[src/rtl/decode_pipe.sv]
`default_nettype none
// ============================================================================
//  Module   : decode_pipe
//  Function : Two-entry (main + skid) RV32I instruction pipeline register that
//             decodes the instruction fields and immediate of its head entry.
//             Define DECODE_ILLEGAL_CHK_EN to build the illegal-opcode check.
//  Revision : 1.0  initial release
// ============================================================================
module decode_pipe #(
    parameter int DWIDTH = 32,
    parameter int AWIDTH = 32,
    parameter int CNT_W  = 16
) (
    input  logic              clk,
    input  logic              rst,
    input  logic              flush_i,
    input  logic              in_valid_i,
    output logic              in_ready_o,
    input  logic [AWIDTH-1:0] pc_i,
    input  logic [DWIDTH-1:0] insn_i,
    output logic              out_valid_o,
    input  logic              out_ready_i,
    output logic [AWIDTH-1:0] pc_o,
    output logic [DWIDTH-1:0] insn_o,
    output logic [6:0]        opcode_o,
    output logic [4:0]        rd_o,
    output logic [4:0]        rs1_o,
    output logic [4:0]        rs2_o,
    output logic [6:0]        funct7_o,
    output logic [2:0]        funct3_o,
    output logic [4:0]        shamt_o,
    output logic [DWIDTH-1:0] imm_o,
    output logic              illegal_o,
    output logic [CNT_W-1:0]  dec_count_o
);

    localparam logic [6:0] c_OP_LOAD   = 7'b0000011;
    localparam logic [6:0] c_OP_IMM    = 7'b0010011;
    localparam logic [6:0] c_OP_JALR   = 7'b1100111;
    localparam logic [6:0] c_OP_SYSTEM = 7'b1110011;
    localparam logic [6:0] c_OP_STORE  = 7'b0100011;
    localparam logic [6:0] c_OP_BRANCH = 7'b1100011;
    localparam logic [6:0] c_OP_LUI    = 7'b0110111;
    localparam logic [6:0] c_OP_AUIPC  = 7'b0010111;
    localparam logic [6:0] c_OP_JAL    = 7'b1101111;

    logic              r_main_valid;
    logic              r_skid_valid;
    logic [AWIDTH-1:0] r_main_pc;
    logic [DWIDTH-1:0] r_main_insn;
    logic [AWIDTH-1:0] r_skid_pc;
    logic [DWIDTH-1:0] r_skid_insn;
    logic [CNT_W-1:0]  r_count;

    logic              w_in_fire;
    logic              w_out_fire;
    logic [DWIDTH-1:0] w_imm;
    logic              w_sign;

    // Ready depends only on registered state, never on out_ready_i.
    assign in_ready_o = ~r_skid_valid;
    assign w_in_fire  = in_valid_i & ~r_skid_valid;
    assign w_out_fire = r_main_valid & out_ready_i;

    always_ff @(posedge clk) begin
        if (rst) begin
            r_main_valid <= 1'b0;
            r_skid_valid <= 1'b0;
            r_main_pc    <= '0;
            r_main_insn  <= '0;
            r_skid_pc    <= '0;
            r_skid_insn  <= '0;
            r_count      <= '0;
        end else begin
            if (w_out_fire) begin
                r_count <= r_count + CNT_W'(1);
            end
            if (flush_i) begin
                r_main_valid <= 1'b0;
                r_skid_valid <= 1'b0;
            end else if (w_out_fire && r_skid_valid) begin
                // Skid full implies no input fire this cycle.
                r_main_pc    <= r_skid_pc;
                r_main_insn  <= r_skid_insn;
                r_skid_valid <= 1'b0;
            end else if (w_in_fire && (!r_main_valid || w_out_fire)) begin
                r_main_pc    <= pc_i;
                r_main_insn  <= insn_i;
                r_main_valid <= 1'b1;
            end else if (w_in_fire) begin
                r_skid_pc    <= pc_i;
                r_skid_insn  <= insn_i;
                r_skid_valid <= 1'b1;
            end else if (w_out_fire) begin
                r_main_valid <= 1'b0;
            end
        end
    end

    assign out_valid_o = r_main_valid;
    assign pc_o        = r_main_pc;
    assign insn_o      = r_main_insn;
    assign dec_count_o = r_count;

    assign opcode_o = r_main_insn[6:0];
    assign rd_o     = r_main_insn[11:7];
    assign funct3_o = r_main_insn[14:12];
    assign rs1_o    = r_main_insn[19:15];
    assign rs2_o    = r_main_insn[24:20];
    assign shamt_o  = r_main_insn[24:20];
    assign funct7_o = r_main_insn[31:25];

    assign w_sign = r_main_insn[31];

    always_comb begin
        w_imm = '0;
        case (r_main_insn[6:0])
            c_OP_LOAD, c_OP_IMM, c_OP_JALR, c_OP_SYSTEM:
                w_imm = {{(DWIDTH-11){w_sign}}, r_main_insn[30:20]};
            c_OP_STORE:
                w_imm = {{(DWIDTH-11){w_sign}}, r_main_insn[30:25], r_main_insn[11:7]};
            c_OP_BRANCH:
                w_imm = {{(DWIDTH-12){w_sign}}, r_main_insn[7], r_main_insn[30:25],
                         r_main_insn[11:8], 1'b0};
            c_OP_LUI, c_OP_AUIPC:
                w_imm = {{(DWIDTH-31){w_sign}}, r_main_insn[30:12], 12'b0};
            c_OP_JAL:
                w_imm = {{(DWIDTH-20){w_sign}}, r_main_insn[19:12], r_main_insn[20],
                         r_main_insn[30:21], 1'b0};
            default:
                w_imm = '0;
        endcase
    end

    assign imm_o = w_imm;

`ifdef DECODE_ILLEGAL_CHK_EN
    logic w_legal;

    always_comb begin
        w_legal = 1'b0;
        case (r_main_insn[6:0])
            7'b0110011, c_OP_IMM, c_OP_LOAD, c_OP_STORE, c_OP_BRANCH, c_OP_JAL,
            c_OP_JALR, c_OP_LUI, c_OP_AUIPC, 7'b0001111, c_OP_SYSTEM:
                w_legal = 1'b1;
            default:
                w_legal = 1'b0;
        endcase
    end

    assign illegal_o = r_main_valid & ~w_legal;
`else
    assign illegal_o = 1'b0;
`endif

endmodule
`default_nettype wire

[config.mk]
export PLATFORM = asap7
export DESIGN_NAME = decode_pipe
export DESIGN_NICKNAME = d
export VERILOG_FILES = /design/src/rtl/decode_pipe.sv
export SDC_FILE = /design/constraint.sdc
export NUM_CORES = 1
export LEC_CHECK = 0
export BUFFER_PORTS_ARGS = -buffer_cell BUFx2_ASAP7_75t_R
export CAP_MARGIN = 20
export CORE_AREA = 2.5 2.5 16.6 16.8
export CORNER = TC
export DETAILED_ROUTE_END_ITERATION = 7
export DIE_AREA = 0 0 19.1 19.3
export HOLD_SLACK_MARGIN = 15.0
export PLACE_DENSITY = 0.87
export SLEW_MARGIN = 10
export SYNTH_ARGS = -nofsm -noshare
export SYNTH_HDL_FRONTEND = slang
export SYNTH_SLANG_ARGS = --single-unit
export TNS_END_PERCENT = 30
[constraint.sdc]
# times in ps, capacitances in fF
create_clock -name clk -period 700 [get_ports clk]
set_clock_uncertainty 20 [all_clocks]
set_input_delay 140 -clock clk [delete_from_list [all_inputs] [get_ports clk]]
set_output_delay 140 -clock clk [all_outputs]
set_load 2 [all_outputs]
==> run_results.csv, run 1 <==
group,metric,value,unit
cts,clk_pin_slew,16,ps
cts,tritoncts,"done",
hold_path,hp-class,"flip-flop to flip-flop",
logic_synthesis,synth-seq-area-share,0.368,
finish,drive_gt1_frac,0.455,
floorplan,fp.dieW,19.1,µm
floorplan,pin_count,221,
cts,cts_hold_buf,0,
timing,hold_viol_final,0,
logic_synthesis,syn_area,116,µm²
pwr,total_leakage_power,119,nW
logic_synthesis,async_reset_ff_frac,0,
drt,drt-vias-per-instance,7.53,
flow_run,maxCapViolCount,0,
logic_synthesis,synthDistinctLibCells,31,
critical_path,rr_worst_depth,3,
cts,postCtsSetupRepairBufs,0,
place,gp_congestion,0.557,
finish,num-fill-cells,1016,
place,portBuffers,219,
floorplan,coreArea,197,µm²
logic_synthesis,synth.area.top_cells,"DFFHQNx1, OA21x2, AOI211x1",
critical_path,cp-end-kind,"output pin",
drt,vias,8784,
timing,timing.slew.headroom,0.111,
logic_synthesis,synth_nets,995,
finish,area_growth,14.4,%
pwr,powerDensity,4780,nW/µm²
timing,setup_viol,0,
global_route,grt_pass1_vias,7923,
critical_path,critPathArrivalTime,378,ps
cts,cts_sinks,146,
timing,rsz0062_at_grt,"false",
logic_synthesis,synthesis.instances,926,
finish,num_antenna_cells,0,
place,dp_cells,1135,
finish,fin_nets,1119,
hold_path,min_to,"dec_count_o[8]",
logic_synthesis,synth_top_area_cell,"DFFHQNx1",
logic_synthesis,yosysWarnings,1,
cts,htree_levels,4,
critical_path,cp_max_fo,13,
timing,tightest_slew,285,ps
run_status,status,"complete, no violations",
finish,final_cells,1166,
cts,cts_resized,0,
drt,ant_nets,0,
timing,fmax,1.86,GHz
cts,insertion_delay,84,ps
floorplan,dieArea,369,µm²
floorplan,die_h,19.3,µm
hold_path,hold_depth,1,
critical_path,crit_path_start_kind,"flip-flop",
cts,clockBufferDepth,2,
logic_synthesis,ys_ff_latch,146,
cts,cts-root-buf,"BUFx4",
pwr,ir_drop,0.00241,V
drt,first_pass_iters,5,
timing,fin_crit_sh,0.769,
critical_path,cp_data_required_time,540,ps
floorplan,start_util,0.586,
logic_synthesis,synth_flop_cell,"DFFHQNx1",
place,dpl-instance-area,126,µm²
timing,slew_violations,0,
drt,drtIter0Drc,207,
critical_path,r2r_end,"r_skid_pc[7]",
timing,tns,0,ps
global_route,grt.overflow.total,0,
drt,drt_wl_total,2.82,mm
global_route,grt_pass1_wl,4.32,mm
drt,routedWlPerCell,2.42,µm
critical_path,reg2reg_slack,285,ps
cts,cts_buffers,17,
logic_synthesis,synth_top_cell_area_share,0.368,
logic_synthesis,synth_area_per_cell,0.125,µm²
drt,drc,0,
global_route,grt_max_degree,129,
finish,design_area,132,µm²
place,hpwl,1.96,mm
floorplan,rows,52,
critical_path,crit_type,"flip-flop to output pin",
critical_path,r2r_start,"out_valid_o",
global_route,grt_usage,0.0897,
hold_path,hp-start,"dec_count_o[8]",
timing,finalCriticalPeriod,538,ps
==> Yosys cell counts, drive strengths merged (5+ instances only) <==
library cell and count:
INV 151, DFFHQN 146, OA21 132, BUF 124, OR4 72, NAND2 70
OA211 66, AOI211 65, OAI21 22, NOR2 13, AND3 12, AO21 10
OR5 7, OR2 6, OR3 6, AND5 5
==> flip-flops by register name (all words and copies together) (netlist names) <==
| register | count |
|---|---|
| insn_o | 32 |
| dec_count_o | 16 |
| pc_o | 32 |
| r_skid_insn | 32 |
| r_skid_valid | 1 |
| out_valid_o | 1 |
| r_skid_pc | 32 |
==> power breakdown <==
part           leakage (nW)  internal [mW]  switching (mW)
logic                  77.2         0.0417          0.0478
registers              32.5          0.261         0.00982
clock network          9.06          0.176          0.0960
total                   119          0.479           0.154
==> layout make-up <==
| cell class | instances | area, µm² | area share |
|---|---|---|---|
| Sequential cell | 146 | 42.6 | 0.322 |
| Timing Repair Buffer | 229 | 16.9 | 0.128 |
| Inverter | 151 | 6.66 | 0.0504 |
| Tap cell | 104 | 3.03 | 0.0229 |
| Tie cell | 1 | 0.0437 | 0.000331 |
| Clock inverter | 2 | 0.175 | 0.00132 |
| Multi-Input combinational cell | 504 | 56.8 | 0.430 |
| Clock buffer | 29 | 5.93 | 0.0449 |
==> cell families (layout without fill, tap and decap cells) <==
group | after synthesis | after routing | share of synthesized area
AO/OA/AOI/OAI | 306 | 306 | 0.328
XOR/XNOR | 2 | 2 | 0.00278
buffers and inverters | 275 | 411 | 0.140
flip-flops | 146 | 146 | 0.368
other | 1 | 1 | 0.000378
AND/OR/NAND/NOR | 196 | 196 | 0.161
==> how the worst max path moves through the flow <==
stage / startpoint / to / cells after the start
CTS: insn_o[6] / imm_o[13] / 5
floorplan: insn_o[6] / imm_o[12] / 5
global route: insn_o[6] / imm_o[13] / 5
finish: insn_o[6] / imm_o[13] / 5
detailed placement: insn_o[6] / imm_o[13] / 5
global placement: insn_o[6] / imm_o[19] / 5
==> routing by layer <==
layer / vias up / routed length, µm / global-route usage
M1: 3407 / - / -
M2: 4584 / 1000 / 0.194
M3: 656 / 1190 / 0.156
M4: 137 / 408 / 0.0481
M5: 0 / 226 / 0.0463
M6: 0 / 0 / 0
M7: - / 0 / 0
==> per-stage QoR <==
stage	setup WS, ps	utilization	hold WS, ps	power (mW)
6_report	162	0.670	36.7	0.632
5_1_grt	149	0.670	39.5	0.647
4_1_cts	161	0.670	36.8	0.635
3_5_place_dp	251	0.639	36.8	0.369
3_3_place_gp	256	0.639	36.9	0.368
2_1_floorplan	315	-	34.6	0.346
==> worst max-delay path, cell delays in order (launching register included) <==
cell      delay (ps)
DFFHQNx1          69
INVx1             28
OR5x1            100
OA21x2            54
OAI21x1           18
BUFx2             24
==> placed cells by master (no fill, tap or decap), types with 7 or more instances in the layout <==
cell type | netlist | final
OAI21x1 | 22 | 22
AO21x1 | 10 | 9
INVx1 | 149 | 148
DFFHQNx1 | 146 | 144
BUFx10 | 0 | 22
OR5x1 | 7 | 7
OA211x2 | 66 | 66
OA21x2 | 132 | 132
BUFx2 | 103 | 218
NOR2x1 | 13 | 13
BUFx3 | 15 | 10
AND3x1 | 11 | 11
NAND2x1 | 70 | 70
OR4x1 | 71 | 71
AOI211x1 | 65 | 65
Note: power is estimated with default switching activity, not from simulation.
==> run 2, diff against run 1 <==
--- a/config.mk
+++ b/config.mk
@@ -5,14 +5,15 @@
 export SDC_FILE = /design/constraint.sdc
 export NUM_CORES = 1
 export LEC_CHECK = 0
+export ABC_AREA = 1
 export BUFFER_PORTS_ARGS = -buffer_cell BUFx2_ASAP7_75t_R
 export CAP_MARGIN = 20
-export CORE_AREA = 2.5 2.5 16.6 16.8
+export CORE_AREA = 2.5 2.5 17.1 17.3
 export CORNER = TC
 export DETAILED_ROUTE_END_ITERATION = 7
-export DIE_AREA = 0 0 19.1 19.3
+export DIE_AREA = 0 0 19.6 19.8
 export HOLD_SLACK_MARGIN = 15.0
-export PLACE_DENSITY = 0.87
+export PLACE_DENSITY = 0.82
 export SLEW_MARGIN = 10
 export SYNTH_ARGS = -nofsm -noshare
 export SYNTH_HDL_FRONTEND = slang
==> constraint.sdc (replaced) <==
# times in ps, capacitances in fF
create_clock -name clk -period 536 [get_ports clk]
set_clock_uncertainty 20 [all_clocks]
set_input_delay 107.2 -clock clk [delete_from_list [all_inputs] [get_ports clk]]
set_output_delay 107.2 -clock clk [all_outputs]
set_load 2 [all_outputs]
==> run 2 against run 1 <==
Net effect:
- clock-buffer cell count decreased by 3
- combinational power grew 26%
- synthesized cell count decreased by 4.2%
- routed wire length decreased by 15%
==> run_results.csv, run 2 <==
group,metric,value,unit
run_status,status,"complete, no violations",
flow_run,maxCapViolCount,0,
global_route,grt_usage,0.0749,
cts,cts_resized,0,
critical_path,cp-end-kind,"output pin",
place,portBuffers,219,
drt,first_pass_iters,4,
critical_path,crit_path_start_kind,"flip-flop",
global_route,grt_max_degree,130,
critical_path,critPathArrivalTime,374,ps
finish,num_antenna_cells,0,
timing,fin_crit_sh,0.936,
logic_synthesis,synth_top_cell_area_share,0.370,
logic_synthesis,synth.most_common_cell,"DFFHQNx1",
finish,layout_commonest_cell,"BUFx2",
critical_path,cp_data_required_time,409,ps
timing,hold_viol_final,0,
critical_path,cp.buffers_inverters,1,
logic_synthesis,synth_compound_area_frac,0.354,
global_route,grt_pass1_wl,3.77,mm
logic_synthesis,synth_top_area_cell,"DFFHQNx1",
place,gp_congestion,0.535,
logic_synthesis,async_reset_ff_frac,0,
finish,fin_nets,1102,
critical_path,path_cells,"NOR2x2, NAND3x1, NOR2x1, NAND2x1, OAI21x1, BUFx2",
cts,clk_pin_slew,16,ps
cts,cts_buffers,17,
cts,htree_levels,4,
floorplan,pin_count,221,
timing,fmax,1.99,GHz
drt,wirelength_m2,907,µm
timing,tightest_slew,246,ps
critical_path,cp.depth,6,
finish,postLayoutCoreUtil,0.626,
drt,ant_nets,0,
drt,drt_wl_total,2.40,mm
floorplan,rows,54,
cts,cts_sinks,146,
global_route,grt.overflow.total,0,
logic_synthesis,ys_ff_latch,146,
timing,timing.slew.headroom,0.232,
cts,clockBufferDepth,2,
logic_synthesis,synth_comb_area_leader,"compound AO/OA/AOI/OAI gates",
logic_synthesis,synthesis.instances,887,
logic_synthesis,synth_flop_cell,"DFFHQNx1",
floorplan,dieArea,388,µm²
pwr,ir_drop,0.00265,V
drt,drt-vias-per-instance,6.62,
cts,cts_hold_buf,0,
drt,dr_wl_m3,973,µm
critical_path,rr_worst_depth,6,
floorplan,start_util,0.544,
place,hpwl,1.90,mm
drt,wl_m4,305,µm
logic_synthesis,synth_xor_area_frac,0,
pwr,powerDensity,6110,nW/µm²
hold_path,hold_depth,2,
logic_synthesis,synth_area_per_cell,0.130,µm²
critical_path,crit_slowest_cell,"NOR2x1",
cts,postCtsSetupRepairBufs,0,
logic_synthesis,yosysWarnings,1,
timing,tns,0,ps
finish,drive_gt1_frac,0.402,
timing,setup_viol,0,
floorplan,fp.dieW,19.6,µm
logic_synthesis,synth_nets,956,
place,dp_cells,1122,
logic_synthesis,synth-seq-area-share,0.370,
finish,final_cells,1154,
drt,vias,7642,
drt,routedWlPerCell,2.08,µm
logic_synthesis,synth_fa_ha_area_frac,0,
cts,tritoncts,"done",
drt,drtIter0Drc,110,
critical_path,path_delay_family,"simple AND/OR/NAND/NOR gates",
critical_path,cp_max_fo,20,
logic_synthesis,netlist_top_cells_count,"DFFHQNx1, OA21x2, AOI21x1",
logic_synthesis,synthDistinctLibCells,33,
logic_synthesis,yosys.area_share.simple,0.151,
cts,cts-root-buf,"BUFx4",
critical_path,crit_type,"flip-flop to output pin",
place,dp_slack,122,ps
timing,slew_violations,0,
pwr,total_leakage_power,121,nW
timing,finalCriticalPeriod,502,ps
drt,drc,0,
timing,fin_ws,34.4,ps
critical_path,slowest_delay,87,ps
global_route,grt_pass1_vias,7110,
finish,area_growth,15.1,%
cts,insertion_delay,84,ps
floorplan,die_h,19.8,µm
timing,rsz0062_at_grt,"false",
floorplan,coreArea,212,µm²
logic_synthesis,syn_area,115,µm²
finish,layout_common_cells,"BUFx2, DFFHQNx1, OA21x2",
logic_synthesis,synth.area.top_cells,"DFFHQNx1, AOI21x1, OA21x2",
hold_path,hp-class,"input pin to flip-flop",
==> run 2: layer usage <==
metal	global-route usage	part of all wire	up-vias
M7	0	0	-
M6	0	0	0
M5	0.0425	0.090	0
M4	0.0490	0.13	128
M3	0.126	0.40	366
M2	0.156	0.38	3977
M1	-	-	3171
==> run 2: worst paths after layout <==
path | start | endpoint | slack, ps
max | insn_o[0] | imm_o[25] | 34
min | pc_i[23] | r_skid_pc[23] | 28
max reg2reg | out_valid_o | insn_o[3] | 182
min reg2reg | dec_count_o[15] | dec_count_o[15] | 45
==> run 2: report_power, final <==
group | internal, mW | switching, mW | total [mW] | leakage (nW)
registers | 0.339 | 0.00655 | 0.346 | 32.4
logic | 0.0459 | 0.0672 | 0.113 | 79.7
clock network | 0.221 | 0.131 | 0.352 | 8.97
==> run 2: cells by family after synthesis <==
family | Yosys count
and+or+nand+nor | 176
DFF | 146
buffers and inverters | 197
AOI/OAI and AO/OA | 367
other | 1
==> run 2: through the flow <==
| stage | power, mW | area [µm²] | hold WS (ps) |
|---|---|---|---|
| final | 0.811 | 133 | 28.4 |
| after global routing | 0.833 | 133 | 21.7 |
| after CTS | 0.817 | 133 | 26.0 |
| after detailed placement | 0.471 | 126 | 45.4 |
| after global placement | 0.469 | 126 | 43.7 |
| after floorplan | 0.445 | 115 | 42.0 |
==> run 2: area by class of cell <==
type / instances / area (µm²)
Multi-Input combinational cell: 543 / 58.2
Fill cell: 1131 / 79.2
Inverter: 94 / 4.39
Clock inverter: 6 / 0.977
Clock buffer: 26 / 5.51
Sequential cell: 146 / 42.6
Tap cell: 108 / 3.15
Tie cell: 1 / 0.0437
Timing Repair Buffer: 230 / 17.8
==> run 2: worst register-to-register path, stage delays in order, from the launching register on <==
cell and delay [ps]:
DFFHQNx1 70, INVx3 20, AO21x1 27, AOI21x1 65
BUFx24 60, OAI21x1 58, AOI21x1 16
==> run 3, diff against run 2 <==
--- a/config.mk
+++ b/config.mk
@@ -14,6 +14,7 @@
 export DIE_AREA = 0 0 19.6 19.8
 export HOLD_SLACK_MARGIN = 15.0
 export PLACE_DENSITY = 0.82
+export RECOVER_POWER = 100
 export SLEW_MARGIN = 10
 export SYNTH_ARGS = -nofsm -noshare
 export SYNTH_HDL_FRONTEND = slang
==> run 3 against run 2 <==
Net effect:
- the flow now finishes with violations (max-capacitance violations, max-slew violations)
- register-to-register slack got worse by 37 ps
- critical path depth unchanged
- worst setup slack worse by 2.7 ps
- global-route usage unchanged
- fmax decreased by 0.54%
- worst hold slack is essentially flat
- routed wire length rose by 0.17%
- non-clock buffer count stayed put
- sequential share of layout area is 0.15 points higher
- clock power about the same
- clock-buffer cell count unchanged
- via count is essentially flat
- critical path type unchanged
- largest cell class unchanged
==> run_results.csv, run 3 (same netlist as run 2, synthesis figures left out) <==
group,metric,value,unit
critical_path,cp_max_fo,20,
place,dp_cells,1122,
cts,tritoncts,"done",
floorplan,coreArea,212,µm²
hold_path,hold_depth,2,
pwr,total_leakage_power,120,nW
pwr,power_switching,205,µW
cts,cts_hold_buf,0,
timing,setup_viol,0,
pwr,p_int,607,µW
run_status,failed_checks,"max-capacitance violations, max-slew violations",
flow_run,maxCapViolCount,1,
floorplan,dieArea,388,µm²
floorplan,pin_count,221,
pwr,powerDensity,6150,nW/µm²
critical_path,path_cells,"INVx1, NAND3x1, NOR2x1, NAND2x1, OAI21x1, BUFx2",
cts,postCtsSetupRepairBufs,0,
floorplan,die_h,19.8,µm
hold_path,hp-start,"pc_i[23]",
global_route,grt_usage,0.0749,
critical_path,crit_type,"flip-flop to output pin",
pwr,seqPwrFrac,0.425,
timing,timing.slew.headroom,-0.610,
finish,num-fill-cells,1143,
critical_path,slowest_delay,86,ps
floorplan,rows,54,
drt,ant_nets,0,
cts,cts-root-buf,"BUFx4",
timing,hold_viol_final,0,
pwr,swShare,0.252,
place,portBuffers,219,
cts,cts_sinks,146,
floorplan,fp.dieW,19.6,µm
global_route,grt.overflow.total,0,
global_route,grt_pass1_wl,3.77,mm
timing,tns,0,ps
cts,clockBufferDepth,2,
cts,clk_pin_slew,16,ps
drt,drt_wl_total,2.41,mm
global_route,grt_max_degree,130,
finish,layout_common_cells,"BUFx2, DFFHQNx1, OA21x2",
timing,slew_violations,111,
critical_path,rr_worst_depth,5,
hold_path,min_to,"r_skid_pc[23]",
drt,first_pass_iters,4,
critical_path,r2r_end,"r_skid_pc[21]",
pwr,comb_power_share,0.141,
finish,multi_input_area,58.1,µm²
cts,cts_buffers,17,
critical_path,cp_data_required_time,409,ps
drt,drtIter0Drc,108,
finish,final_cells,1154,
drt,vias,7643,
finish,regArea,42.6,µm²
global_route,grt_pass1_vias,7110,
finish,num_antenna_cells,0,
floorplan,start_util,0.544,
timing,fin_crit_sh,0.941,
cts,cts_resized,0,
timing,fmax,1.98,GHz
critical_path,r2r_start,"r_skid_valid",
pwr,p_clk_frac,0.434,
drt,drt-vias-per-instance,6.62,
critical_path,reg2reg_slack,145,ps
finish,fin_nets,1102,
finish,area_growth,14.6,%
critical_path,cp-end-kind,"output pin",
pwr,ir_drop,0.00266,V
drt,drc,0,
finish,layout_commonest_cell,"BUFx2",
place,hpwl,1.90,mm
hold_path,hp-class,"input pin to flip-flop",
timing,finalCriticalPeriod,504,ps
cts,htree_levels,4,
run_status,status,"finished, violations left",
critical_path,critPathArrivalTime,377,ps
cts,insertion_delay,84,ps
place,gp_congestion,0.535,
timing,hold_slack,28.4,ps
finish,drive_gt1_frac,0.394,
drt,routedWlPerCell,2.09,µm
timing,tightest_slew,515,ps
timing,rsz0062_at_grt,"false",
critical_path,crit_slowest_cell,"NOR2x1",
critical_path,crit_path_start_kind,"flip-flop",
run 3: changes by cell type in the layout (fill, tap and decap cells not counted):
| cell | previous run | this run |
|---|---|---|
| NOR2x2 | 5 | 4 |
| BUFx2 | 221 | 227 |
| INVx1 | 84 | 92 |
| NOR2x1 | 34 | 35 |
| INVx2 | 4 | 1 |
| INVx4 | 3 | 0 |
| BUFx3 | 3 | 1 |
| INVx3 | 6 | 4 |
| BUFx6f | 8 | 4 |
run 3: worst max path at each step:
stage                   start   endpoint  slack (ps)
floorplan           insn_o[4]  imm_o[22]         184
global placement    insn_o[1]  imm_o[29]         125
detailed placement  insn_o[0]  imm_o[25]         122
CTS                 insn_o[0]  imm_o[25]          31
global route        insn_o[4]   imm_o[5]          11
finish              insn_o[2]  imm_o[25]          32
run 3: stage by stage:
stage / worst slack [ps] / total power, mW / utilization / instance area [µm²]
3_3_place_gp: 125 / 0.469 / 0.595 / 126
5_1_grt: 11.2 / 0.834 / 0.623 / 132
6_report: 31.7 / 0.812 / 0.623 / 132
4_1_cts: 31.0 / 0.817 / 0.626 / 133
2_1_floorplan: 184 / 0.445 / - / 115
3_5_place_dp: 122 / 0.471 / 0.595 / 126
run 3: power groups by stage:
stage / Combinational [mW] / Clock, mW / Sequential, mW
after global placement: 0.114 / 0 / 0.356
after global routing: 0.121 / 0.368 / 0.345
after CTS: 0.115 / 0.356 / 0.346
after floorplan: 0.0893 / 0 / 0.355
final: 0.114 / 0.352 / 0.345
after detailed placement: 0.115 / 0 / 0.356
run 3: cell type report:
| class | count | area share |
|---|---|---|
| multi-input cells | 543 | 0.440 |
| inverters | 94 | 0.0315 |
| repair buffers | 230 | 0.132 |
| clock inverters | 6 | 0.00740 |
| flip-flops and latches | 146 | 0.323 |
| clock buffers | 26 | 0.0418 |
| well taps | 108 | 0.0239 |
| tie cells | 1 | 0.000331 |
run 3: worst max-delay path: cells and delay by family, from the launching register on:
family | cells | cell delay (ps)
compound gates | 1 | 16
buf+inv | 2 | 53
flops | 1 | 60
simple gates | 3 | 158
run 3: metal layers:
layer  up-vias  wire length, µm  global-route usage
M4         128              304              0.0490
M5           0              217              0.0425
M7           -                0                   0
M6           0                0                   0
M3         347              975               0.126
M2        3997              910               0.156
M1        3171                -                   -
